Note: the PDK is modified. The flow below ran on ASAP7 with modified .lib files, in which the cells' delays, pin capacitances and power were randomly rescaled. The results are therefore not those of the original ASAP7. The other PDK files (.lef, .gds, wire RC) are unchanged.

==> config.mk <==
export PLATFORM = asap7
export DESIGN_NAME = render_sprite
export DESIGN_NICKNAME = d
export VERILOG_FILES = /design/src/rtl/render_pkg.sv /design/src/rtl/tile_pixel_map.sv /design/src/rtl/render_sprite.sv
export SDC_FILE = /design/constraint.sdc
export NUM_CORES = 1
export LEC_CHECK = 0
export CORE_ASPECT_RATIO = 1.4
export CORE_MARGIN = 1
export CORE_UTILIZATION = 50
export CORNER = WC
export CTS_CLUSTER_DIAMETER = 30
export DETAILED_ROUTE_END_ITERATION = 12
export DONT_BUFFER_PORTS = 1
export MAX_ROUTING_LAYER = M5
export PLACE_DENSITY_LB_ADDON = 0.3
export SETUP_SLACK_MARGIN = 20.0
export SYNTH_ARGS = -nofsm -noshare
export SYNTH_HDL_FRONTEND = slang
export SYNTH_SLANG_ARGS = --single-unit
export WC_NLDM_LIB_FILES = /design/modified/asap7sc7p5t_AO_RVT_SS_nldm_211120.lib /design/modified/asap7sc7p5t_INVBUF_RVT_SS_nldm_220122.lib /design/modified/asap7sc7p5t_OA_RVT_SS_nldm_211120.lib /design/modified/asap7sc7p5t_SIMPLE_RVT_SS_nldm_211120.lib /design/modified/asap7sc7p5t_SEQ_RVT_SS_nldm_220123.lib
==> constraint.sdc <==
# times in ps, capacitances in fF
create_clock -name clk -period 1700 [get_ports clk]
set_input_delay 85 -clock clk [delete_from_list [all_inputs] [get_ports clk]]
set_output_delay 85 -clock clk [all_outputs]
set_load 0.5 [all_outputs]
==> src/rtl/render_pkg.sv <==
// Shared types and defaults for the tile/sprite blitter.
package render_pkg;

    localparam int COLOR_W  = 16;
    localparam int SCREEN_W = 640;
    localparam int SCREEN_H = 480;
    localparam int ADDR_W   = 19;
    localparam logic [COLOR_W-1:0] KEY = 16'hF81F;

    // Screen coordinates are one bit wider than the 10-bit origin so that
    // origin + tile offset never wraps back onto the visible area.
    typedef logic [10:0] coord_t;

    typedef enum logic [1:0] {
        IDLE,
        ISSUE,
        DRAIN,
        DONE
    } state_t;

    // One in-flight pixel travelling alongside its ROM read.
    typedef struct packed {
        logic   valid;
        logic   clip;
        coord_t x;
        coord_t y;
    } pix_t;

    // Linear frame-buffer address of screen pixel (x, y).
    function automatic logic [31:0] fb_addr(input coord_t x, input coord_t y,
                                            input int unsigned width = SCREEN_W);
        return 32'(y) * width + 32'(x);
    endfunction

endpackage

==> src/rtl/tile_pixel_map.sv <==
// Combinational mapping of a tile issue position to its ROM address and
// screen coordinate, with optional mirroring and off-screen detection.
module tile_pixel_map #(
    parameter int TILE_W   = 32,
    parameter int TILE_H   = 32,
    parameter int SCREEN_W = render_pkg::SCREEN_W,
    parameter int SCREEN_H = render_pkg::SCREEN_H,
    parameter int ADDR_W   = render_pkg::ADDR_W
) (
    input  logic [$clog2(TILE_H)-1:0] row,
    input  logic [$clog2(TILE_W)-1:0] col,
    input  logic                      flip_x,
    input  logic                      flip_y,
    input  logic [ADDR_W-1:0]         base,
    input  logic [9:0]                top,
    input  logic [9:0]                left,
    output logic [ADDR_W-1:0]         src_addr,
    output logic [10:0]               x,
    output logic [10:0]               y,
    output logic                      clip
);
    import render_pkg::*;

    localparam int     CW    = $clog2(TILE_W);
    localparam int     RW    = $clog2(TILE_H);
    localparam coord_t X_LIM = coord_t'(SCREEN_W);
    localparam coord_t Y_LIM = coord_t'(SCREEN_H);

    logic [CW-1:0] c;
    logic [RW-1:0] r;

    // Source address follows the mirrored position; screen position does not.
    always_comb begin
        // Tile sizes are powers of two, so N-1-i is simply the bitwise inverse.
        c        = flip_x ? ~col : col;
        r        = flip_y ? ~row : row;
        // r*TILE_W + c is the concatenation {r, c} for power-of-two widths.
        src_addr = base + ADDR_W'({r, c});
        x        = coord_t'(left) + coord_t'(col);
        y        = coord_t'(top) + coord_t'(row);
        clip     = (x >= X_LIM) || (y >= Y_LIM);
    end

endmodule

==> src/rtl/render_sprite.sv <==
// Tile blitter: copies one TILE_W x TILE_H tile from clock-enabled ROM into
// the frame buffer with flip, colour-key, clipping and write back-pressure.
module render_sprite #(
    parameter int TILE_W   = 32,
    parameter int TILE_H   = 32,
    parameter int SCREEN_W = render_pkg::SCREEN_W,
    parameter int SCREEN_H = render_pkg::SCREEN_H,
    parameter int ADDR_W   = render_pkg::ADDR_W,
    parameter int COLOR_W  = render_pkg::COLOR_W,
    parameter int ROM_LAT  = 1,
    parameter logic [COLOR_W-1:0] KEY = render_pkg::KEY
) (
    input  logic               clk,
    input  logic               rstn,
    input  logic               start,
    input  logic [ADDR_W-1:0]  tile_addr,
    input  logic [9:0]         top,
    input  logic [9:0]         left,
    input  logic               flip_x,
    input  logic               flip_y,
    input  logic               key_en,
    output logic               busy,
    output logic               done,
    output logic               src_en,
    output logic [ADDR_W-1:0]  src_addr,
    input  logic [COLOR_W-1:0] src_data,
    output logic [ADDR_W-1:0]  dst_addr,
    output logic [COLOR_W-1:0] dst_data,
    output logic               dst_wr,
    input  logic               dst_ready
);
    import render_pkg::*;

    localparam int CW    = $clog2(TILE_W);
    localparam int RW    = $clog2(TILE_H);
    localparam int CNT_W = RW + CW;

    state_t               state_q, state_d;
    logic [CNT_W-1:0]     cnt_q, cnt_d;          // {row, col}, col fastest
    logic [ADDR_W-1:0]    tile_addr_q, tile_addr_d;
    logic [9:0]           top_q, top_d, left_q, left_d;
    logic                 flip_x_q, flip_x_d, flip_y_q, flip_y_d, key_en_q, key_en_d;
    pix_t [ROM_LAT-1:0]   pipe_q, pipe_d;
    logic                 dst_wr_q, dst_wr_d;
    logic [ADDR_W-1:0]    dst_addr_q, dst_addr_d;
    logic [COLOR_W-1:0]   dst_data_q, dst_data_d;

    logic                 stall, pipe_empty, keyed, load;
    logic [ADDR_W-1:0]    map_addr;
    coord_t               map_x, map_y;
    logic                 map_clip;
    pix_t                 tail;

    tile_pixel_map #(
        .TILE_W   (TILE_W),
        .TILE_H   (TILE_H),
        .SCREEN_W (SCREEN_W),
        .SCREEN_H (SCREEN_H),
        .ADDR_W   (ADDR_W)
    ) u_map (
        .row      (cnt_q[CNT_W-1:CW]),
        .col      (cnt_q[CW-1:0]),
        .flip_x   (flip_x_q),
        .flip_y   (flip_y_q),
        .base     (tile_addr_q),
        .top      (top_q),
        .left     (left_q),
        .src_addr (map_addr),
        .x        (map_x),
        .y        (map_y),
        .clip     (map_clip)
    );

    // A pending write that the frame buffer refuses freezes the whole datapath.
    assign stall = dst_wr_q & ~dst_ready;
    assign tail  = pipe_q[ROM_LAT-1];

    // FSM next state, issue counter and start-time latching of the job.
    always_comb begin
        // NOTE: every signal gets its hold value first so no path can infer a latch.
        state_d     = state_q;
        cnt_d       = cnt_q;
        tile_addr_d = tile_addr_q;
        top_d       = top_q;
        left_d      = left_q;
        flip_x_d    = flip_x_q;
        flip_y_d    = flip_y_q;
        key_en_d    = key_en_q;
        case (state_q)
            IDLE: begin
                if (start) begin
                    state_d     = ISSUE;
                    cnt_d       = '0;
                    tile_addr_d = tile_addr;
                    top_d       = top;
                    left_d      = left;
                    flip_x_d    = flip_x;
                    flip_y_d    = flip_y;
                    key_en_d    = key_en;
                end
            end
            ISSUE: begin
                if (!stall) begin
                    cnt_d = cnt_q + CNT_W'(1);
                    if (&cnt_q) state_d = DRAIN;
                end
            end
            DRAIN:   if (pipe_empty && !dst_wr_q) state_d = DONE;
            DONE:    state_d = IDLE;
            default: state_d = IDLE;
        endcase
    end

    // Latency pipe: carries pixel position alongside the outstanding ROM read.
    always_comb begin
        pipe_d = pipe_q;
        if (!stall) begin
            pipe_d[0].valid = (state_q == ISSUE);
            pipe_d[0].clip  = map_clip;
            pipe_d[0].x     = map_x;
            pipe_d[0].y     = map_y;
            for (int i = 1; i < ROM_LAT; i++) pipe_d[i] = pipe_q[i-1];
        end
    end

    // Drain detection: no pixel left waiting on the ROM.
    always_comb begin
        pipe_empty = 1'b1;
        for (int i = 0; i < ROM_LAT; i++) begin
            if (pipe_q[i].valid) pipe_empty = 1'b0;
        end
    end

    // Output stage: only visible, non-transparent pixels become writes.
    always_comb begin
        keyed      = key_en_q && (src_data == KEY);
        load       = !stall && tail.valid && !tail.clip && !keyed;
        dst_wr_d   = stall | load;
        dst_addr_d = load ? ADDR_W'(fb_addr(tail.x, tail.y, SCREEN_W)) : dst_addr_q;
        dst_data_d = load ? src_data : dst_data_q;
    end

    // State registers; reset drops any job and any pending write.
    always_ff @(posedge clk or negedge rstn) begin
        if (!rstn) begin
            state_q     <= IDLE;
            cnt_q       <= '0;
            tile_addr_q <= '0;
            top_q       <= '0;
            left_q      <= '0;
            flip_x_q    <= 1'b0;
            flip_y_q    <= 1'b0;
            key_en_q    <= 1'b0;
            pipe_q      <= '0;
            dst_wr_q    <= 1'b0;
            dst_addr_q  <= '0;
            dst_data_q  <= '0;
        end else begin
            // NOTE: non-blocking updates so every flop samples pre-edge values.
            state_q     <= state_d;
            cnt_q       <= cnt_d;
            tile_addr_q <= tile_addr_d;
            top_q       <= top_d;
            left_q      <= left_d;
            flip_x_q    <= flip_x_d;
            flip_y_q    <= flip_y_d;
            key_en_q    <= key_en_d;
            pipe_q      <= pipe_d;
            dst_wr_q    <= dst_wr_d;
            dst_addr_q  <= dst_addr_d;
            dst_data_q  <= dst_data_d;
        end
    end

    assign busy     = (state_q == ISSUE) || (state_q == DRAIN);
    assign done     = (state_q == DONE);
    assign src_en   = ~stall;
    assign src_addr = map_addr;
    assign dst_wr   = dst_wr_q;
    assign dst_addr = dst_addr_q;
    assign dst_data = dst_data_q;

endmodule

==> asap7_excerpts/config.mk <==
# Some lines of asap7/config.mk
# A value set with ?= is a default, which the design's own settings replace.
export DONT_USE_CELLS          = *x1p*_ASAP7* *xp*_ASAP7*
export DONT_USE_CELLS          += SDF* ICG*
export PLACE_DENSITY ?= 0.60
export MIN_ROUTING_LAYER       ?= M2
export MIN_CLK_ROUTING_LAYER   ?= M4
export MAX_ROUTING_LAYER       ?= M7
==> asap7_excerpts/tech.lef <==
# Some lines of asap7/lef/asap7_tech_1x_201209.lef
LAYER M1
  TYPE ROUTING ;
  DIRECTION VERTICAL ;
  PITCH 0.036 ;
  WIDTH 0.018 ;
END M1
LAYER M2
  TYPE ROUTING ;
  DIRECTION HORIZONTAL ;
  WIDTH 0.018 ;
  PITCH 0.045 0.036 ;
END M2
LAYER M3
  TYPE ROUTING ;
  DIRECTION VERTICAL ;
  PITCH 0.036 ;
  WIDTH 0.018 ;
END M3
LAYER M4
  TYPE ROUTING ;
  DIRECTION HORIZONTAL ;
  PITCH 0.048 ;
  WIDTH 0.024 ;
END M4
LAYER M5
  TYPE ROUTING ;
  DIRECTION VERTICAL ;
  PITCH 0.048 ;
  WIDTH 0.024 ;
END M5
LAYER M6
  TYPE ROUTING ;
  DIRECTION HORIZONTAL ;
  PITCH 0.064 ;
  WIDTH 0.032 ;
END M6
LAYER M7
  TYPE ROUTING ;
  DIRECTION VERTICAL ;
  PITCH 0.064 ;
  WIDTH 0.032 ;
  TYPE ROUTING ;
  DIRECTION VERTICAL ;
END M7
# Some lines of asap7/lef/asap7sc7p5t_28_R_1x_220121a.lef
SITE asap7sc7p5t
  CLASS CORE ;
  SIZE 0.054 BY 0.270 ;
END asap7sc7p5t
==> asap7_excerpts/setRC.tcl <==
# Some lines of asap7/setRC.tcl
# kohm/um and fF/um, for estimates until the routed wires are extracted.
set_layer_rc -layer M2 -resistance 4.62311E-02 -capacitance 1.84542E-01
set_layer_rc -layer M3 -resistance 3.63251E-02 -capacitance 1.53955E-01
set_layer_rc -layer M4 -resistance 2.03083E-02 -capacitance 1.89434E-01
set_layer_rc -layer M5 -resistance 1.93005E-02 -capacitance 1.71593E-01
set_layer_rc -layer M6 -resistance 1.18619E-02 -capacitance 1.76146E-01
set_layer_rc -layer M7 -resistance 1.25311E-02 -capacitance 1.47030E-01
set_wire_rc -signal -resistance 3.23151E-02 -capacitance 1.73323E-01
set_wire_rc -clock -resistance 5.13971E-02 -capacitance 1.44549E-01
==> asap7_excerpts/modified/cells.lib <==
/* modified .lib: these are not the original PDK's values */
/* Excerpt of the modified library that the flow read. Cells: for some kinds of gate, the type with
   the most total area after synthesis of the first run. It also covers part of the worst setup path
   after layout of the first run. Some of that path's arcs have their delay table, with only the
   index points near the path's slews and loads. Where several tables fit an arc's edges, the
   slowest sets its delay; tables that set no delay on this path are left out. The other tables are
   samples, cut to their first index points. All files have the units and conditions of the first.
   Everything else is left out. */
/* /design/modified/asap7sc7p5t_AO_RVT_SS_nldm_211120.lib (modified) */
library (asap7sc7p5t_AO_RVT_SS_nldm_211120) {
  delay_model : table_lookup;
  capacitive_load_unit (1,ff);
  leakage_power_unit : "1pW";
  time_unit : "1ps";
  voltage_unit : "1V";
  input_threshold_pct_fall : 50;
  input_threshold_pct_rise : 50;
  nom_voltage : 0.63;
  output_threshold_pct_fall : 50;
  output_threshold_pct_rise : 50;
  slew_lower_threshold_pct_fall : 10;
  slew_lower_threshold_pct_rise : 10;
  slew_upper_threshold_pct_fall : 90;
  slew_upper_threshold_pct_rise : 90;
  lu_table_template (delay_template_7x7_x1) {
    variable_1 : input_net_transition;
    variable_2 : total_output_net_capacitance;
  }
  power_lut_template (power_template_7x7_x1) {
    variable_1 : input_transition_time;
    variable_2 : total_output_net_capacitance;
  }
  cell (AO21x1_ASAP7_75t_R) {
    area : 0.08748;
    leakage_power () {
      value : 3318.79;
    }
    pin (Y) {
      direction : output;
      function : "(A1 * A2) + (B)";
      max_capacitance : 46.08;
      internal_power () {
        related_pin : "B";
        when : "(!A1 * !A2)";
        rise_power (power_template_7x7_x1) {
          index_1 ("5, 10");
          index_2 ("0.72, 1.44");
          values ( \
            "0.078439, 0.0810122", \
            "0.0761669, 0.0788396" \
          );
        }
      }
    }
    pin (A1) {
      direction : input;
      capacitance : 0.4682;
    }
    pin (A2) {
      direction : input;
      capacitance : 0.480709;
    }
    pin (B) {
      direction : input;
      capacitance : 0.481518;
    }
  }
  cell (AOI221x1_ASAP7_75t_R) {
    area : 0.20412;
    pin (Y) {
      direction : output;
      function : "(!A1 * !B1 * !C) + (!A1 * !B2 * !C) + (!A2 * !B1 * !C) + (!A2 * !B2 * !C)";
      max_capacitance : 46.08;
      timing () {
        related_pin : "C";
        timing_sense : negative_unate;
        timing_type : combinational;
        when : "(A1 * !A2 * B1 * !B2)";
        cell_rise (delay_template_7x7_x1) {
          index_1 ("20, 40, 80");
          index_2 ("1.44, 2.88");
          values ( \
            "43.9231, 64.4052", \
            "52.5131, 73.0188", \
            "65.4602, 89.2868" \
          );
        }
      }
    }
    pin (A1) {
      direction : input;
      capacitance : 0.747004;
    }
    pin (A2) {
      direction : input;
      capacitance : 0.705912;
    }
    pin (B1) {
      direction : input;
      capacitance : 0.748142;
    }
    pin (B2) {
      direction : input;
      capacitance : 0.711832;
    }
    pin (C) {
      direction : input;
      capacitance : 0.743125;
    }
  }
}
/* /design/modified/asap7sc7p5t_INVBUF_RVT_SS_nldm_220122.lib (modified) */
library (asap7sc7p5t_INVBUF_RVT_SS_nldm_211120) {
  lu_table_template (delay_template_7x7_x1) {
    variable_1 : input_net_transition;
    variable_2 : total_output_net_capacitance;
  }
  cell (BUFx2_ASAP7_75t_R) {
    area : 0.0729;
    leakage_power () {
      value : 4545.02;
    }
    pin (Y) {
      direction : output;
      function : "A";
      max_capacitance : 92.16;
      timing () {
        related_pin : "A";
        timing_sense : positive_unate;
        timing_type : combinational;
        cell_rise (delay_template_7x7_x1) {
          index_1 ("5, 10, 20");
          index_2 ("1.44, 2.88, 5.76");
          values ( \
            "38.0751, 46.3395, 61.41", \
            "41.0346, 49.3359, 64.2514", \
            "46.6393, 54.8658, 69.9502" \
          );
        }
      }
    }
    pin (A) {
      direction : input;
      capacitance : 0.52676;
    }
  }
  cell (INVx1_ASAP7_75t_R) {
    area : 0.04374;
    leakage_power () {
      value : 1725.47;
    }
    pin (Y) {
      direction : output;
      function : "!A";
      max_capacitance : 46.08;
      timing () {
        related_pin : "A";
        timing_sense : negative_unate;
        timing_type : combinational;
        cell_fall (delay_template_7x7_x1) {
          index_1 ("160, 320");
          index_2 ("0.72, 1.44");
          values ( \
            "35.0759, 46.9407", \
            "46.9488, 63.6649" \
          );
        }
      }
    }
    pin (A) {
      direction : input;
      capacitance : 0.625067;
    }
  }
}
/* /design/modified/asap7sc7p5t_OA_RVT_SS_nldm_211120.lib (modified) */
library (asap7sc7p5t_OA_RVT_SS_nldm_211120) {
  lu_table_template (delay_template_7x7_x1) {
    variable_1 : input_net_transition;
    variable_2 : total_output_net_capacitance;
  }
  cell (OA211x2_ASAP7_75t_R) {
    area : 0.11664;
    pin (Y) {
      direction : output;
      function : "(A1 * B * C) + (A2 * B * C)";
      max_capacitance : 92.16;
      timing () {
        related_pin : "A2";
        timing_sense : positive_unate;
        timing_type : combinational;
        cell_fall (delay_template_7x7_x1) {
          index_1 ("80, 160, 320");
          index_2 ("1.44, 2.88");
          values ( \
            "136.857, 148.663", \
            "172, 184.732", \
            "220.136, 234.129" \
          );
        }
      }
    }
    pin (A1) {
      direction : input;
      capacitance : 0.457043;
    }
    pin (A2) {
      direction : input;
      capacitance : 0.486217;
    }
    pin (B) {
      direction : input;
      capacitance : 0.368591;
    }
    pin (C) {
      direction : input;
      capacitance : 0.378908;
    }
  }
  cell (OA21x2_ASAP7_75t_R) {
    area : 0.10206;
    leakage_power () {
      value : 4567.09;
    }
    pin (Y) {
      direction : output;
      function : "(A1 * B) + (A2 * B)";
      max_capacitance : 92.16;
    }
    pin (A1) {
      direction : input;
      capacitance : 0.518135;
    }
    pin (A2) {
      direction : input;
      capacitance : 0.548353;
    }
    pin (B) {
      direction : input;
      capacitance : 0.536924;
    }
  }
}
/* /design/modified/asap7sc7p5t_SIMPLE_RVT_SS_nldm_211120.lib (modified) */
library (asap7sc7p5t_SIMPLE_RVT_SS_nldm_211120) {
  lu_table_template (delay_template_7x7_x1) {
    variable_1 : input_net_transition;
    variable_2 : total_output_net_capacitance;
  }
  power_lut_template (power_template_7x7_x1) {
    variable_1 : input_transition_time;
    variable_2 : total_output_net_capacitance;
  }
  cell (AND2x2_ASAP7_75t_R) {
    area : 0.08748;
    leakage_power () {
      value : 5442.89;
    }
    pin (Y) {
      direction : output;
      function : "(A * B)";
      max_capacitance : 92.16;
    }
    pin (A) {
      direction : input;
      capacitance : 0.474346;
    }
    pin (B) {
      direction : input;
      capacitance : 0.519811;
    }
  }
  cell (AND4x1_ASAP7_75t_R) {
    area : 0.10206;
    pin (Y) {
      direction : output;
      function : "(A * B * C * D)";
      max_capacitance : 46.08;
      timing () {
        related_pin : "D";
        timing_sense : positive_unate;
        timing_type : combinational;
        cell_rise (delay_template_7x7_x1) {
          index_1 ("40, 80");
          index_2 ("0.72, 1.44");
          values ( \
            "92.6111, 104.672", \
            "102.651, 115.124" \
          );
        }
      }
    }
    pin (A) {
      direction : input;
      capacitance : 0.586245;
    }
    pin (B) {
      direction : input;
      capacitance : 0.541597;
    }
    pin (C) {
      direction : input;
      capacitance : 0.537748;
    }
    pin (D) {
      direction : input;
      capacitance : 0.55807;
    }
  }
  cell (FAx1_ASAP7_75t_R) {
    area : 0.20412;
    leakage_power () {
      value : 3305.18;
    }
    pin (CON) {
      direction : output;
      function : "(!A * !B) + (!A * !CI) + (!B * !CI)";
      max_capacitance : 46.08;
      timing () {
        related_pin : "B";
        timing_sense : negative_unate;
        timing_type : combinational;
        when : "(!A * CI)";
        cell_rise (delay_template_7x7_x1) {
          index_1 ("20, 40, 80");
          index_2 ("2.88, 5.76, 11.52");
          values ( \
            "86.1064, 135.545, 234.305", \
            "93.8381, 143.57, 242.417", \
            "110.781, 160.257, 259.155" \
          );
        }
      }
    }
    pin (SN) {
      direction : output;
      function : "(A * B * !CI) + (A * !B * CI) + (!A * B * CI) + (!A * !B * !CI)";
      max_capacitance : 46.08;
    }
    pin (A) {
      direction : input;
      capacitance : 2.16903;
    }
    pin (B) {
      direction : input;
      capacitance : 2.3733;
    }
    pin (CI) {
      direction : input;
      capacitance : 1.80097;
    }
  }
  cell (NAND2x1_ASAP7_75t_R) {
    area : 0.08748;
    leakage_power () {
      value : 1835.82;
    }
    pin (Y) {
      direction : output;
      function : "(!A) + (!B)";
      max_capacitance : 46.08;
      timing () {
        related_pin : "A";
        timing_sense : negative_unate;
        timing_type : combinational;
        cell_rise (delay_template_7x7_x1) {
          index_1 ("5, 10, 20");
          index_2 ("0.72, 1.44, 2.88");
          values ( \
            "29.8905, 39.3683, 57.9247", \
            "33.1737, 42.733, 61.3663", \
            "40.238, 49.7392, 68.3732" \
          );
        }
      }
    }
    pin (A) {
      direction : input;
      capacitance : 1.27636;
    }
    pin (B) {
      direction : input;
      capacitance : 1.27573;
    }
  }
  cell (NOR2x1_ASAP7_75t_R) {
    area : 0.08748;
    leakage_power () {
      value : 1744.76;
    }
    pin (Y) {
      direction : output;
      function : "(!A * !B)";
      max_capacitance : 46.08;
      timing () {
        related_pin : "A";
        timing_sense : negative_unate;
        timing_type : combinational;
        cell_rise (delay_template_7x7_x1) {
          index_1 ("5, 10");
          index_2 ("0.72, 1.44");
          values ( \
            "20.3593, 27.1484", \
            "22.7421, 29.5816" \
          );
        }
      }
    }
    pin (A) {
      direction : input;
      capacitance : 0.949607;
    }
    pin (B) {
      direction : input;
      capacitance : 0.965211;
    }
  }
  cell (OR2x2_ASAP7_75t_R) {
    area : 0.08748;
    pin (Y) {
      direction : output;
      function : "(A) + (B)";
      max_capacitance : 92.16;
      timing () {
        related_pin : "B";
        timing_sense : positive_unate;
        timing_type : combinational;
        cell_fall (delay_template_7x7_x1) {
          index_1 ("20, 40, 80");
          index_2 ("1.44, 2.88, 5.76");
          values ( \
            "55.8647, 63.402, 75.8025", \
            "64.8521, 72.3299, 84.6647", \
            "79.1012, 86.9136, 99.6529" \
          );
        }
      }
    }
    pin (A) {
      direction : input;
      capacitance : 0.482495;
    }
    pin (B) {
      direction : input;
      capacitance : 0.496557;
    }
  }
  cell (OR3x1_ASAP7_75t_R) {
    area : 0.08748;
    leakage_power () {
      value : 1634.37;
    }
    pin (Y) {
      direction : output;
      function : "(A) + (B) + (C)";
      max_capacitance : 46.08;
    }
    pin (A) {
      direction : input;
      capacitance : 0.560163;
    }
    pin (B) {
      direction : input;
      capacitance : 0.521121;
    }
    pin (C) {
      direction : input;
      capacitance : 0.521652;
    }
  }
  cell (TIEHIx1_ASAP7_75t_R) {
    area : 0.04374;
    leakage_power () {
      value : 1.67021;
    }
    pin (H) {
      direction : output;
      function : "1";
    }
  }
  cell (XNOR2x2_ASAP7_75t_R) {
    area : 0.16038;
    leakage_power () {
      value : 6363.12;
    }
    pin (Y) {
      direction : output;
      function : "(A * B) + (!A * !B)";
      max_capacitance : 92.16;
      timing () {
        related_pin : "A";
        timing_sense : negative_unate;
        timing_type : combinational;
        when : "!B";
        cell_fall (delay_template_7x7_x1) {
          index_1 ("160, 320");
          index_2 ("1.44, 2.88, 5.76");
          values ( \
            "119.922, 127.846, 140.737", \
            "147.137, 155.065, 167.994" \
          );
        }
      }
      internal_power () {
        related_pin : "B";
        when : "!A";
        rise_power (power_template_7x7_x1) {
          index_1 ("5, 10, 20");
          index_2 ("1.44, 2.88, 5.76");
          values ( \
            "0.444064, 0.4504, 0.456533", \
            "0.440001, 0.446203, 0.452359", \
            "0.435992, 0.442231, 0.448418" \
          );
        }
      }
    }
    pin (A) {
      direction : input;
      capacitance : 0.965344;
    }
    pin (B) {
      direction : input;
      capacitance : 0.918906;
    }
  }
}
/* /design/modified/asap7sc7p5t_SEQ_RVT_SS_nldm_220123.lib (modified) */
library (asap7sc7p5t_SEQ_RVT_SS_nldm_220123) {
  lu_table_template (delay_template_7x7) {
    variable_1 : input_net_transition;
    variable_2 : total_output_net_capacitance;
  }
  power_lut_template (passive_power_template_7x1) {
    variable_1 : input_transition_time;
  }
  cell (DFFASRHQNx1_ASAP7_75t_R) {
    area : 0.37908;
    leakage_power () {
      value : 7087.77;
    }
    pin (QN) {
      direction : output;
      function : "IQN";
      max_capacitance : 46.08;
      timing () {
        related_pin : "CLK";
        timing_sense : non_unate;
        timing_type : rising_edge;
        cell_rise (delay_template_7x7) {
          index_1 ("20, 40, 80");
          index_2 ("5.76, 11.52");
          values ( \
            "147.404, 193.179", \
            "155.578, 201.426", \
            "168.443, 214.279" \
          );
        }
      }
    }
    pin (CLK) {
      direction : input;
      capacitance : 0.572856;
      internal_power () {
        when : "(!D * !RESETN * !SETN * !QN)";
        rise_power (passive_power_template_7x1) {
          index_1 ("5, 10, 20");
          values ( \
            "0.159201, 0.158022, 0.156155" \
          );
        }
      }
    }
    pin (D) {
      direction : input;
      capacitance : 0.696711;
    }
    pin (RESETN) {
      direction : input;
      capacitance : 0.929313;
    }
    pin (SETN) {
      direction : input;
      capacitance : 1.35486;
    }
    ff (IQN,IQNN) {
      clear : "!SETN";
      clocked_on : "CLK";
      next_state : "!D";
      preset : "!RESETN";
    }
  }
}
(results with the modified .lib)
Word level (Yosys, flattened, before mapping). Cells that the tools add are included.

Add/sub/neg operators: 5. Multipliers: 1. $lt $le $gt $ge: 2. Equal/unequal tests: 8. Mux-type cells: 11. Bitwise gates (word level): 6. Reductions and logical operators: 17.

Operators by type and width (count): $add 10x5->11 (2); $mux 10 (2); $pmux 10 s2 (1); $add 19x10->19 (1); $add 19x11->19 (1); $eq 16x16->1 const B (1); $mul 11x3->12 const B (1); $ge 11x10->1 const B (1); $ge 11x9->1 const B (1); $add 10x1->10 const B (1); $mux 5 (2); $not 5->5 (2); $reduce_and 10->1 (1); $mux 2 (4); $ne 2x2->1 const B (4); $pmux 2 s4 (1); $logic_and 1x1->1 (5); $eq 2x2->1 const B (2); $logic_not 1->1 (4); $reduce_and 4->1 (1); $reduce_and 3->1 (1); $eq 2x1->1 const B (1); $logic_not 2->1 (1); $logic_or 1x1->1 (2); other kinds (6) (7).

Register bits: 114. Input bits: 62. Output and inout bits: 58. Word-level logic and storage cells: 65.

Longest topological paths before layout. Gate-level depths: netlist of the first run.

Depth in word-level cells: 7. Gate-level depth with buffers: 15. Gate-level depth less buffers: 14.

Hierarchy. Synthesis of the first run repeated with hierarchy kept, for this count alone.

Cell total of the unflattened synthesis: 855. Area, all modules: 113.637 um2.

Modules (own cells, without submodules): render_sprite (times used 1, cells each 632, area each 87.670 um2, sequential area each 43.215 um2); tile_pixel_map (times used 1, cells each 223, area each 25.967 um2, sequential area each 0.000 um2).

Least setup slack after synthesis of the first run. OpenSTA, ideal clock, no wires.

Kind: reg2reg. Start point: register pipe_q[3] in the netlist's numbering. End point: register dst_addr_q[17], in the netlist dst_addr[17]. Library setup time: 18.3 ps. Arrival time: 1231.0 ps. Required time: 1681.7 ps. Path slack: 450.8 ps. Stages on the path, launching flop included: 16. Buffers on the path: 1. Clock period less this slack: 1249.2 ps. Cell sequence: DFFASRHQNx1 -> BUFx2 -> XNOR2x2 -> OR2x2 -> INVx1 -> FAx1 -> INVx1 -> FAx1 -> NOR2x1 -> OA21x2 -> AO22x1 -> XNOR2x2 -> NOR3x1 -> NAND3x1 -> XNOR2x2 -> OA21x2.

Word-level cells in the longest chain between the ends: 2.

RTL lines: start, declared (RTL line render_sprite.sv:43) `pix_t [ROM_LAT-1:0] pipe_q, pipe_d;`; start signal, assigned (RTL line render_sprite.sv:168) `pipe_q <= pipe_d;`; $mul 11x3->12 (RTL line render_pkg.sv:32) `return 32'(y) * width + 32'(x);`; $add 19x11->19 (RTL line render_pkg.sv:32); end signal, assigned (RTL line render_sprite.sv:170) `dst_addr_q <= dst_addr_d;`; end, declared (RTL line render_sprite.sv:45) `logic [ADDR_W-1:0] dst_addr_q, dst_addr_d;`.

No other way between the ends. A chain may end at the register's enable or synchronous reset.

Worst setup path after layout of the first run.
Start point: register flip_x_q. End point: output port src_addr[10].

Word-level cells in the longest chain between the ends: 2.

RTL lines: start, declared (RTL line render_sprite.sv:42) `logic flip_x_q, flip_x_d, flip_y_q, flip_y_d, key_en_q, key_en_d;`; start signal, assigned (RTL line render_sprite.sv:165) `flip_x_q <= flip_x_d;`; $mux 5 (RTL line tile_pixel_map.sv:35) `c = flip_x ? ~col : col;`; $add 19x10->19 (RTL line tile_pixel_map.sv:38) `src_addr = base + ADDR_W'({r, c});`; end, declared (RTL line render_sprite.sv:25) `output logic [ADDR_W-1:0] src_addr,`.

No other way between the ends.

Cells and area after synthesis of the first run, for the excerpt's cell types.
Instances and area: DFFASRHQNx1 (count 114, total area 43.215 um2); XNOR2x2 (count 55, total area 8.821 um2); AO21x1 (count 96, total area 8.398 um2); AND2x2 (count 62, total area 5.424 um2); NOR2x1 (count 49, total area 4.287 um2); INVx1 (count 97, total area 4.243 um2); BUFx2 (count 46, total area 3.353 um2); OA21x2 (count 30, total area 3.062 um2); NAND2x1 (count 26, total area 2.274 um2); FAx1 (count 10, total area 2.041 um2); OR3x1 (count 23, total area 2.012 um2); OR2x2 (count 18, total area 1.575 um2); AND4x1 (count 6, total area 0.612 um2); OA211x2 (count 5, total area 0.583 um2); AOI221x1 (count 2, total area 0.408 um2); TIEHIx1 (count 1, total area 0.044 um2); other types (25) (count 145, total area 19.873 um2); total (count 785, total area 110.225 um2).

Slew, load and delay along the final worst setup path of the first run. With extracted wires. A load is pins plus wire; the timer also models wire resistance, so a delay can differ from the table's value at that load.

Kind: reg2out. Clock arrival at the launching flip-flop: 212.4 ps.

Arc by arc: DFFASRHQNx1 (pins CLK to QN, transitions rise to rise, input wire delay 0.0 ps, input slew 40.5 ps, output load 10.24 fF, arc delay 190.7 ps, arrival at the output 403.1 ps); XNOR2x2 (pins A to Y, transitions rise to fall, input wire delay 1.1 ps, input slew 200.0 ps, output load 2.32 fF, arc delay 131.5 ps, arrival at the output 535.7 ps); OR2x2 (pins B to Y, transitions fall to fall, input wire delay 0.2 ps, input slew 38.8 ps, output load 2.41 fF, arc delay 69.3 ps, arrival at the output 605.2 ps); FAx1 (pins B to CON, transitions fall to rise, input wire delay 0.1 ps, input slew 34.8 ps, output load 3.03 fF, arc delay 94.2 ps, arrival at the output 699.6 ps); INVx1 (pins A to Y, transitions rise to fall, input wire delay 0.3 ps, input slew 167.4 ps, output load 1.17 fF, arc delay 43.2 ps, arrival at the output 743.1 ps); AND3x1 (pins C to Y, transitions fall to fall, input wire delay 0.1 ps, input slew 49.2 ps, output load 0.84 fF, arc delay 68.5 ps, arrival at the output 811.6 ps); AOI221x1 (pins C to Y, transitions fall to rise, input wire delay 0.1 ps, input slew 30.5 ps, output load 2.45 fF, arc delay 62.7 ps, arrival at the output 874.4 ps); AO221x1 (pins C to Y, transitions rise to rise, input wire delay 0.3 ps, input slew 105.5 ps, output load 2.33 fF, arc delay 95.7 ps, arrival at the output 970.5 ps); AND4x1 (pins D to Y, transitions rise to rise, input wire delay 0.2 ps, input slew 65.5 ps, output load 0.84 fF, arc delay 101.0 ps, arrival at the output 1071.7 ps); AOI221x1 (pins C to Y, transitions rise to fall, input wire delay 0.1 ps, input slew 48.3 ps, output load 2.17 fF, arc delay 60.6 ps, arrival at the output 1132.4 ps); OA211x2 (pins A2 to Y, transitions fall to fall, input wire delay 0.4 ps, input slew 90.3 ps, output load 1.08 fF, arc delay 138.3 ps, arrival at the output 1271.1 ps); XOR2x2 (pins B to Y, transitions fall to rise, input wire delay 0.1 ps, input slew 42.9 ps, output load 1.03 fF, arc delay 84.2 ps, arrival at the output 1355.5 ps).

Arrival time: 1355.6 ps. Required time: 1615.0 ps. Path slack: 259.4 ps.

(results with the modified .lib)
==> results.md, run 1 <==
Setup path:
- The setup path with the least slack is of type reg2out.
- The most frequent cell on the critical path is AOI221x1.
- The nature of the critical path startpoint is a flop.
- The maximum fanout along the worst path is 10.
- In this design, the stage delay of the slowest critical-path cell is 191 ps.
- Data on the critical path is required at its endpoint by 1615 ps.
- The signal on the critical path passes through XNOR2x2 > OR2x2 > FAx1 > INVx1 > AND3x1 > AOI221x1 > AO221x1 > AND4x1 > AOI221x1 > OA211x2 > XOR2x2.
- The element type at the critical path end is an output port.
- Among all stages on the critical path, the largest delay is contributed by DFFASRHQNx1.
- The data arrival time of the critical path is 1356 ps.

Synth:
- The share of flip-flops with an asynchronous set or reset is 100%.
- The sequential fraction of the synthesis area is 39.2%.
- In the post-synthesis netlist, the biggest area contributors are DFFASRHQNx1, XNOR2x2, AO21x1.
- In the synthesized netlist the dominant register cell turns out to be DFFASRHQNx1.
- The simple logic cell fraction of the synthesized area is 18.3%.
- After technology mapping, the gate count stands at 785.
- Of the total synthesized cell area, the portion taken by full adders, half adders and majority gates is 3.04%.
- The synthesized design devotes to its leading area cell type 39.2% of total area.
- The post-synthesis cell area is 110 sq um.
- The number of different library cells used by synthesis comes to 41.
- After Yosys synthesis, XOR and XNOR cells account for 12.4% of the synthesized area.
- By area, the combinational part of the netlist is dominated by compound AO/OA/AOI/OAI gates.
- The synthesized netlist devotes 19.9% of its cell area to compound gates.
- The synthesized area per cell is 0.140 sq um.
- The count of yosys warnings during synthesis is 1.
- Synthesis inferred 114 register bits.
- Of all cell types, the one taking the most synthesized area is DFFASRHQNx1.

STA:
- Setup total negative slack on the finished layout was measured at 0 ps.
- The transition time at the pin with the least slew margin is 294 ps.
- The worst relative slew slack is 8.22%.
- Setup repair after global routing left no endpoint under its margin.
- The clock tree skew after final layout is 14.7 ps.
- The final number of setup-violating endpoints is 0.
- Of the available clock period, the critical path in the final layout requires 84.7%.
- The timing-limited maximum frequency is 0.694 GHz.
- The count of final hold-check violations was 0.
- The minimum clock period after layout is 1441 ps.
- The final-report max-slew violation count came to 0.

Die:
- The horizontal die dimension is 14.5 um.
- The initial utilization of the core area, before any placement, comes to 51.1%.
- The initialized floorplan defines 64 standard-cell rows.
- The die covers 285 sq um.
- The number of top-level pins is 120.
- The overall die height is 19.6 um.
- The core region is 216 sq um.

Final layout:
- In the final layout, flip-flops and latches occupy 43.2 sq um.
- In the final layout, the multi-input gates occupy 59.0 sq um.
- The post-route netlist has 41.3% of its cells at a drive strength greater than 1.
- The final standard cell utilization of the core is 63.1%.
- After filler insertion, the fill cell instance count of the layout stands at 1,110.
- The repair_antennas step left the layout with diodes totalling 0.
- Compared with the post-synthesis result, the final layout area differs by 23.4%.
- At the end of the flow, the number of nets in the layout was 1,120.

Drt:
- The overall via count from detail_route is 7,657.
- After detailed routing, the M4 layer carries 176 um of wire.
- Dividing the detail-routed wire length by the instance count gives 1.77 um.
- The total routed wire length on the M2 layer is 727 um.
- The detail route stage leaves a number of antenna-violating nets equal to 0.
- The number of remaining DRC errors is 0.
- The number of DRC markers in iteration 0 is 175.
- Detailed routing placed a total of 1120 um of wire on M3.
- The overall routed net length is 2100 um.
- The number of detailed-route iterations in the first pass is 4.
- The average vias per placed instance is 6.45.

Global routing:
- The global-route wire length before repair is 3470 um.
- Entering global routing, the biggest net connects 115 pins.
- The global-route usage over all layers is 12.1%.
- The via count of the first global-routing pass is 7,294.
- The total overflow left after global routing is 0.

Power and ir drop:
- The worst voltage drop across the vdd grid is 0.00106 V.
- The reported leakage power is 2780 nW.
- The power per standard cell area is 3070 mW/mm^2.

Clocking:
- The buffer levels on the longest clock path is 2.
- TritonCTS created 17 clock buffers.
- The insertion delay to the later sink of the worst-skew pair is 213 ps.
- The clock tree from TritonCTS is done.
- The number of sinks handled by clock tree synthesis is 114.
- In this run the number of H-tree levels came out at 4.
- The cell sitting at the root of the clock tree is a BUFx4.
- The number of hold buffers added after cts is 163.
- The count of buffers added by post-CTS timing repair for setup is 0.
- The clock input transition at the sequential cells of the worst setup and hold paths is 42 ps.

Run status:
- The run finished with clean final reports.

Run:
- The number of max-cap violations is 0.

Placement:
- The count of buffers from port buffering is 0.
- Detailed placement finished with a half-perimeter wire length of 1440 um.
- The global placement routability congestion is 0.582.

Hold path:
- The worst hold path belongs to the class in2reg.
==> worst max-delay path: cells and delay by family, from the launching register on <==
family | cells | cell delay, ps
AOI/OAI and AO/OA | 4 | 357
and+or+nand+nor | 3 | 239
xor gates and xnor gates | 2 | 216
DFF | 1 | 191
adders and majority gates | 1 | 94
buffers and inverters | 1 | 43
==> per-layer routing <==
metal	up-vias	share of wire [%]	track usage, %
M1	2967	-	-
M2	4256	35	19.2
M3	352	53	20.1
M4	82	8.4	2.92
M5	0	3.6	2.89
M6	0	0	-
M7	-	0	-
==> path summary, 6_finish.rpt <==
path	start	endpoint	slack, ps	depth (start not counted)
worst max-delay path	flip_x_q	src_addr[10]	259	11
worst min-delay path	src_data[12]	dst_wr	11	3
worst max register to register	pipe_q[3]	dst_addr[17]	391	14
worst min register to register	pipe_q[12]	dst_addr[1]	98	1
max in group asynchronous	rstn	tile_addr_q[2]	1357	7
min in group asynchronous	rstn	top_q[9]	40	5
==> metrics by stage <==
stage               std cells  setup slack [ps]  total power [mW]  hold WS, ps  cell area, sq um
floorplan                 898               451             0.314         51.7               115
global placement          983               416             0.330         56.2               116
detailed placement        983               395             0.332         56.2               116
CTS                      1177               241             0.419         2.35               134
global route             1188               196             0.437       0.0166               136
finish                   1188               259             0.417         10.6               136
==> state kept, by name, indices dropped and copies added (netlist names) <==
register	count
cnt_q	10
dst_addr	19
dst_data	16
dst_wr	1
flip_x_q	1
flip_y_q	1
key_en_q	1
left_q	10
pipe_q	24
state_q	2
tile_addr_q	19
top_q	10
==> cells by family after synthesis <==
kind of cell    after synthesis
compound gates              199
xor+xnor                     85
fa+ha+maj                    20
buf+inv                     145
flops                       114
other cells                   1
simple gates                221
==> power by group <==
part / total [mW] / switching, mW / leakage (nW) / internal, mW
registers: 0.102 / 0.0311 / 472 / 0.0708
logic: 0.241 / 0.104 / 1980 / 0.135
clock network: 0.0743 / 0.0337 / 327 / 0.0403
total: 0.417 / 0.169 / 2780 / 0.246
==> placed cells by master (no fill, tap or decap), drive strengths merged, types with 14 or more instances in the layout <==
cell type | Yosys | layout
OA21 | 30 | 30
BUF | 48 | 202
AO21 | 96 | 96
NOR2 | 49 | 49
XNOR2 | 56 | 56
NAND2 | 26 | 26
AOI21 | 14 | 14
XOR2 | 29 | 29
AND3 | 18 | 18
DFFASRHQN | 114 | 114
OAI21 | 14 | 14
OR3 | 23 | 23
INV | 97 | 104
TIEHI | 1 | 114
OR2 | 18 | 18
AND2 | 62 | 62
==> cell type report <==
class                   count  area share [%]
repair buffers            179            10.3
flip-flops and latches    114            31.8
well taps                 128            2.75
inverters                  97            3.14
multi-input cells         525            43.4
clock buffers              23            4.19
clock inverters             8           0.751
tie cells                 114            3.67
==> cell usage after synthesis (3+ instances only) <==
library cell,n
INVx1,97
NOR3x1,3
OA22x2,4
OAI21x1,14
FAx1,10
AND3x1,18
AO221x1,5
OR4x1,8
AOI22x1,4
OR2x2,18
AO22x1,7
DFFASRHQNx1,114
XNOR2x2,55
XOR2x2,29
NAND3x1,3
AO211x2,3
OR3x1,23
AND4x1,6
MAJx2,10
AOI21x1,14
BUFx2,46
AO31x2,5
NAND2x1,26
AO32x1,4
OA21x2,30
AND2x2,62
OA211x2,5
NOR2x1,49
AO21x1,96
Power figures use the tool's default switching activity.
==> run 2, diff against run 1 <==
--- a/config.mk
+++ b/config.mk
@@ -5,6 +5,7 @@
 export SDC_FILE = /design/constraint.sdc
 export NUM_CORES = 1
 export LEC_CHECK = 0
+export ABC_AREA = 1
 export CORE_ASPECT_RATIO = 1.4
 export CORE_MARGIN = 1
 export CORE_UTILIZATION = 50
==> constraint.sdc (replaced) <==
# times in ps, capacitances in fF
create_clock -name clk -period 1180 [get_ports clk]
set_input_delay 59 -clock clk [delete_from_list [all_inputs] [get_ports clk]]
set_output_delay 59 -clock clk [all_outputs]
set_load 0.5 [all_outputs]
(results with the modified .lib)
==> run 2 against run 1 <==
  * Global-route usage fell by 0.32 points
  * Design area increased by 2.3%
  * Critical path depth grew 4
  * Sequential share of layout area is 0.72 points lower
  * Combinational power increased by 76%
  * Critical endpoint is now pipe_q[21]
  * Largest cell class unchanged
  * Largest power group unchanged
==> results.md, run 2 <==
Run status:
- The run finished with clean final reports.

STA:
- The worst relative slew slack is 9.50%.
- The final-report max-slew violation count is 0.
- For this run, the top clock speed supported by timing is 0.884 GHz.
- For the pin with the worst max-slew slack, the measured transition is 290 ps.
- Dividing the final minimum period by the clock period gives 95.8%.
- For the final routed database, the setup TNS stands at 0 ps.
- Setup violations remaining at the end of the flow were counted as 0.
- The minimum clock period after layout is 1131 ps.
- Setup repair after global routing could not meet its margin everywhere.
- The count of final hold-check violations is 0.
- Clock skew on the completed layout was measured at 14.1 ps.
- The final critical-path setup slack is 49.3 ps.

Die:
- The area of the placeable core is 209 sq um.
- 120 I/O pins were placed.
- The die covers 278 sq um.
- From bottom edge to top edge, the die measures 19.3 um.
- The floorplan step set the die width to 14.4 um.
- The starting utilization of the core area is 51.3%.
- The floorplan has 63 rows.

Synth:
- The sequential fraction of the synthesis area is 40.2%.
- Counting every instance in the synthesized netlist gives 810.
- The distinct cell type count of the synthesized netlist is 39.
- The synthesized area per cell is 0.133 sq um.
- DFFASRHQNx1 takes more of the synthesized area than any other cell.
- The post-synthesis cell area is 107 sq um.
- Summed over its instances, the top area cell type makes up 40.2% of the synthesized netlist area.
- By area the synthesized netlist is led by DFFASRHQNx1, NOR2x1, XOR2x2.
- The count of yosys warnings during synthesis is 1.
- After synthesis, the most frequently instantiated cells are INVx1, NOR2x1, DFFASRHQNx1.
- Counting flops with an async set or reset pin after synthesis yields a share of 100%.
- In this run, synthesis produced a sequential element count of 114.
- The most frequently used cell type in the post-synthesis netlist is INVx1.
- The most used flip-flop cell after synthesis is DFFASRHQNx1.

Global routing:
- The global-route wire length before repair is 3270 um.
- The remaining global-route overflow is 0.
- Global routing used 11.8% of the available tracks.
- Global routing consumed, on the M3 layer, 20.3% of the routing resources.
- For this run, global-route usage on M4 was measured as 2.88%.
- Entering global routing, the biggest net connects 115 pins.
- The M2 global-route usage is 17.2%.
- After global routing, the most crowded layer is M3.
- The via count of the first global-routing pass is 7,269.

Drt:
- The overall routed net length is 2030 um.
- The number of remaining DRC errors is 0.
- The overall via count from detail_route is 7,429.
- After detailed routing, the average wire length per cell comes to 1.56 um.
- Dividing the detail-routed via count by the number of cells gives 5.69.
- The count of nets left with antenna violations once routing finished came out at 0.
- Before antenna repair, the detailed router went through 4 iterations.
- The detailed router finished its first iteration with 162 violations.

Clocking:
- The clock input transition at the sequential cells of the worst setup and hold paths is 40 ps.
- The root buffer cell is BUFx4.
- The number of sinks handled by clock tree synthesis is 114.
- The buffer levels on the longest clock path is 2.
- The H-tree generated during clock tree synthesis spans 4 levels.
- TritonCTS built the clock tree.
- The total CTS buffers is 17.
- The insertion delay to the later sink of the worst-skew pair is 211 ps.

Power and ir drop:
- The combinational share of power is 62.4%.
- The sequential share of power is 23.2%.
- The portion of total power attributed to the clock network is 14.4%.
- Summed over all cells, the static leakage comes to 2710 nW.
- The design internal power is 0.374 mW.
- Summed over all nets, the switching power comes to 0.305 mW.
- The fraction of power spent switching nets is 44.8%.
- The worst voltage drop across the vdd grid is 0.00208 V.
- The power per standard cell area is 4900 mW/mm^2.

Final layout:
- The diode insertion count for antenna repair is 0.
- Leaving out fill and tap cells, the most frequent cells in the layout are BUFx2, INVx1, NOR2x1.
- The top register by number of flip-flops is pipe_q.
- The final layout contains 1,239 nets.
- The area added between synthesis and finish is 29.4%.
- The library cell used most frequently in the layout, excluding fill and tap cells, is BUFx2.
- Cells with a size suffix above 1 make up 36.0% of the layout.
- The number of flip-flops in the largest register is 24.

Placement:
- Routability-driven placement finished with a final weighted congestion of 0.573.
- Before CTS, the worst setup slack after placement is 138 ps.
- Once detailed placement completed, the half-perimeter wirelength came to 1330 um.
- The count of buffers from port buffering is 0.

Setup path:
- The depth of the worst register-to-register path is 15.
- At the worst endpoint, the required time is 1351 ps.
- The data arrival time of the critical path is 1302 ps.
- The worst setup path is launched from a flop.
- The worst setup path is captured at a flop.
- The start-to-end type of the worst setup path is reg2reg.
- The maximum fanout along the worst path is 6.

Hold path:
- The path category of the worst min-delay check is in2reg.
- The number of stages on the worst hold path is 7.

Run:
- The number of max-cap violations is 0.
run 2: what timing repair did:
item,CTS,global route
endpoints found under the setup margin,0,4
hold buffers,211,30
setup buffers,0,11
endpoints found under the hold margin,194,43
run 2: cell type report:
cell class | instances | area, sq um
Timing Repair Buffer | 259 | 19.9
Sequential cell | 114 | 43.2
Tap cell | 126 | 3.67
Clock inverter | 7 | 0.554
Multi-Input combinational cell | 485 | 53.4
Clock buffer | 25 | 5.41
Fill cell | 1044 | 70.3
Inverter | 176 | 7.96
Tie cell | 114 | 4.99
run 2: worst paths after layout:
check	start	end	slack, ps
max in group asynchronous	rstn	pipe_q[13]	948
hold / removal	start	state_q[0]	22
hold reg to reg	dst_addr[7]	dst_addr[7]	111
min in group asynchronous	rstn	tile_addr_q[14]	26
setup / recovery	cnt_q[0]	pipe_q[21]	49
setup reg to reg	cnt_q[0]	pipe_q[21]	49
run 2: kinds of logic after synthesis:
logic type	Yosys count	share of synthesized area, %
AND/OR/NAND/NOR	218	19.2
adder cells (fa/ha/maj)	12	2.14
other	1	0.0407
buffers and inverters	210	10.1
flip-flops	114	40.2
XOR/XNOR	73	11.0
AO/OA/AOI/OAI	182	17.4
run 2: power groups by stage:
stage	clock [mW]	combinational (mW)	sequential [mW]
2_1_floorplan	0	0.376	0.145
3_3_place_gp	0	0.388	0.160
6_report	0.0983	0.425	0.158
4_1_cts	0.100	0.421	0.158
5_1_grt	0.103	0.449	0.162
3_5_place_dp	0	0.391	0.160
run 2: per-layer routing:
layer / wire length, um / vias up
M5: 89 / 0
M4: 141 / 86
M6: 0 / 0
M2: 696 / 3992
M7: 0 / -
M3: 1110 / 313
M1: - / 3038
run 2: stage by stage:
stage	hold slack, ps	area [sq um]	cells	power [mW]	util, %
floorplan	25.7	112	923	0.521	-
global placement	29.2	114	1020	0.547	54.3
detailed placement	28.6	114	1020	0.551	54.3
CTS	-61.8	135	1263	0.679	64.5
global route	16.0	139	1306	0.714	66.4
finish	21.9	139	1306	0.681	66.4
run 2: critical path: stages, from the launching register on:
cell and delay [ps]:
DFFASRHQNx1 158, NOR2x1 72, FAx1 68, INVx1 48, OA21x2 82, INVx1 20, AOI22x1 43, FAx1 83
NOR2x1 79, AND3x2 139, INVx1 23, OR3x1 63, OA21x2 59, BUFx2 59, AOI21x1 31, BUFx2 62
==> run 3, diff against run 2 <==
--- a/config.mk
+++ b/config.mk
@@ -15,6 +15,7 @@
 export DONT_BUFFER_PORTS = 1
 export MAX_ROUTING_LAYER = M5
 export PLACE_DENSITY_LB_ADDON = 0.3
+export RECOVER_POWER = 25
 export SETUP_SLACK_MARGIN = 20.0
 export SYNTH_ARGS = -nofsm -noshare
 export SYNTH_HDL_FRONTEND = slang
(results with the modified .lib)
==> run 3 against run 2 <==
  * The flow now finishes with violations (slew limit)
  * Sequential share of layout area up 0.22 points
  * Clock power about the same
  * Hold slack better by 0.29 ps
  * Final cell count unchanged
  * Non-clock buffer count unchanged
  * Critical endpoint unchanged
==> results.md, run 3 (synthesis results as in run 2) <==
Die:
- 120 I/O pins were placed.
- Measured along the x axis, the die boundary spans 14.4 um.
- The die covers 278 sq um.
- The floorplan step defined a core boundary enclosing 209 sq um.
- The count of standard-cell rows is 63.
- The die is 19.3 um tall.
- For this configuration, the core starts out at a cell density of 51.3%.

Drt:
- The overall via count from detail_route is 7,471.
- The number of remaining DRC errors is 0.
- The detailed router put a total of 696 um of wire on M2.
- The number of DRC markers in iteration 0 is 152.
- After detailed routing, the average wire length per cell comes to 1.56 um.
- The M3 layer wire length in the routed design is 1120 um.
- The average vias per placed instance is 5.72.
- The total length of routed M4 wires is 136 um.
- Before antenna repair, the detailed router went through 4 iterations.
- For this block, the routed nets add up to 2040 um of wire.
- The residual antenna-violating net count after detailed routing is 0.
- The top layer used by detailed routing is M5.

Setup path:
- The start of the worst register-to-register path is cnt_q[0].
- STA classifies the critical path endpoint as a flop.
- The critical path is of the reg2reg type.
- The setup check on the worst reg-to-reg path leaves a slack of 50 ps.
- The nature of the critical path startpoint is a flop.
- The end point of the critical path is pipe_q[21].
- The data arrival time of the critical path is 1302 ps.
- The depth of the worst register-to-register path is 15.
- The maximum fanout along the worst path is 6.
- For the worst setup path, the data required time is 1351 ps.
- The beginning of the critical path is cnt_q[0].
- The worst reg2reg path endpoint is pipe_q[21].

Clocking:
- The root buffer cell is BUFx4.
- The number of levels the H-tree was split into is 4.
- The clock input transition at the sequential cells of the worst setup and hold paths is 40 ps.
- The total CTS buffers is 17.
- The clock drives 114 sinks.
- The buffer levels on the longest clock path is 2.
- The later pin in the worst-skew pair is clocked with a latency of 211 ps.
- TritonCTS built the clock tree.

Power and ir drop:
- IR analysis of the VDD net gives a maximum drop of 0.00208 V.
- The portion of total power attributed to the clock network is 14.4%.
- Net switching is 44.8% of the power.
- The share of total power dissipated in combinational logic is 62.3%.
- For this design the total switching power over the nets is 0.305 mW.
- The design internal power is 0.373 mW.
- The sequential share of power is 23.2%.
- The reported leakage power is 2660 nW.
- The power per standard cell area is 4930 mW/mm^2.

STA:
- At the pin with the least slew margin, the transition time is 619 ps.
- The worst relative slew slack is -93.5%.
- The final-report max-slew violation count is 119.
- The minimum clock period after layout is 1130 ps.
- Clock skew on the completed layout was measured at 13.9 ps.
- The count of final hold-check violations was 0.
- The timing-limited maximum frequency is 0.885 GHz.
- The worst path meets setup with 49.5 ps of slack.
- Setup repair after global routing could not meet its margin everywhere.
- The final-layout setup total negative slack is 0 ps.
- The worst path uses 95.8% of the clock period.
- The final number of setup-violating endpoints is 0.

Final layout:
- The area growth from synthesis to layout is 28.5%.
- Cells with a size suffix above 1 make up 36.0% of the layout.
- After the flow finishes, the layout carries non-filler instances totaling 1,306.
- The register with the most flip-flops in the layout has 24 of them.
- Leaving out fill and tap cells, the most frequent cells in the layout are BUFx2, INVx1, NOR2x1.
- The diode insertion count for antenna repair is 0.
- The register with the most flip-flops in the final layout is pipe_q.
- The net count of the finished layout is 1,239.
- After routing the design area is 138 sq um.
- The library cell used most frequently in the layout, excluding fill and tap cells, is BUFx2.

Global routing:
- The pin count of the biggest net entering global routing is 115.
- The remaining global-route overflow is 0.
- The first global-routing pass estimated 3270 um of wire.
- The via count of the first global-routing pass is 7,269.
- For this run, the total global-route usage over all layers was measured as 11.8%.

Hold path:
- Counting instances, the worst hold path has a depth of 7.
- The min-delay analysis places its worst path in the category in2reg.
- The startpoint of the most critical hold path is start.

Placement:
- The minimum setup slack after placement is 138 ps.
- The instance count after placement with tap cells included is 1,020.
- Once placement finished, the instance area stood at 114 sq um.
- The sum of net half-perimeters after detailed placement is 1330 um.
- The global placement routability congestion is 0.573.
- In this run the tool buffered the top-level ports with 0 buffer cells.

Run status:
- The final reports fail on slew limit.
- The run finished, with violations left.

Run:
- Across the run, the number of max-cap violations was 0.
==> run 3: how the worst min path moves through the flow <==
stage	endpoint	slack, ps
after floorplan	cnt_q[0]	26
after global placement	tile_addr_q[13]	29
after detailed placement	tile_addr_q[13]	29
after CTS	left_q[4]	-62
after global routing	tile_addr_q[10]	17
final	state_q[0]	22
==> run 3: power groups by stage <==
stage                     Sequential [mW]  Combinational [mW]  Clock, mW
after detailed placement            0.160               0.391          0
after global placement              0.160               0.388          0
after floorplan                     0.145               0.376          0
after CTS                           0.158               0.421      0.100
after global routing                0.162               0.449      0.103
final                               0.158               0.425     0.0984
==> run 3: area by class of cell <==
cell class | instances | area [sq um]
clock buffers | 25 | 5.41
clock inverters | 7 | 0.554
fillers | 1052 | 71.3
inverters | 176 | 7.96
multi-input cells | 485 | 53.4
flip-flops and latches | 114 | 43.2
well taps | 126 | 3.67
tie cells | 114 | 4.99
repair buffers | 259 | 19.0
==> run 3: per-stage QoR <==
stage / hold slack (ps) / power, mW / util [%]
3_5_place_dp: 28.6 / 0.551 / 54.3
5_1_grt: 16.7 / 0.714 / 66.0
3_3_place_gp: 29.2 / 0.547 / 54.3
2_1_floorplan: 25.7 / 0.521 / -
6_report: 22.2 / 0.681 / 66.0
4_1_cts: -61.8 / 0.679 / 64.5
==> run 3: what timing repair did <==
action,in CTS,in global routing
hold buffers,211,30
setup endpoints to repair,0,4
endpoints found under the hold margin,194,43
setup buffers,0,11
==> run 3: critical path, cell delays in order (launching register included) <==
cell and delay (ps):
DFFASRHQNx1 159, NOR2x1 72, FAx1 69, INVx1 48, OA21x2 82, INVx1 20
AOI22x1 43, FAx1 83, NOR2x1 78, AND3x2 138, INVx1 23, OR3x1 63
OA21x2 59, BUFx2 59, AOI21x1 31, BUFx2 62
==> run 3: routing by layer <==
layer,global-route usage (%),vias to the layer above
M6,-,0
M1,-,3037
M2,17.2,4030
M5,3.46,0
M4,2.88,86
M7,-,-
M3,20.3,318
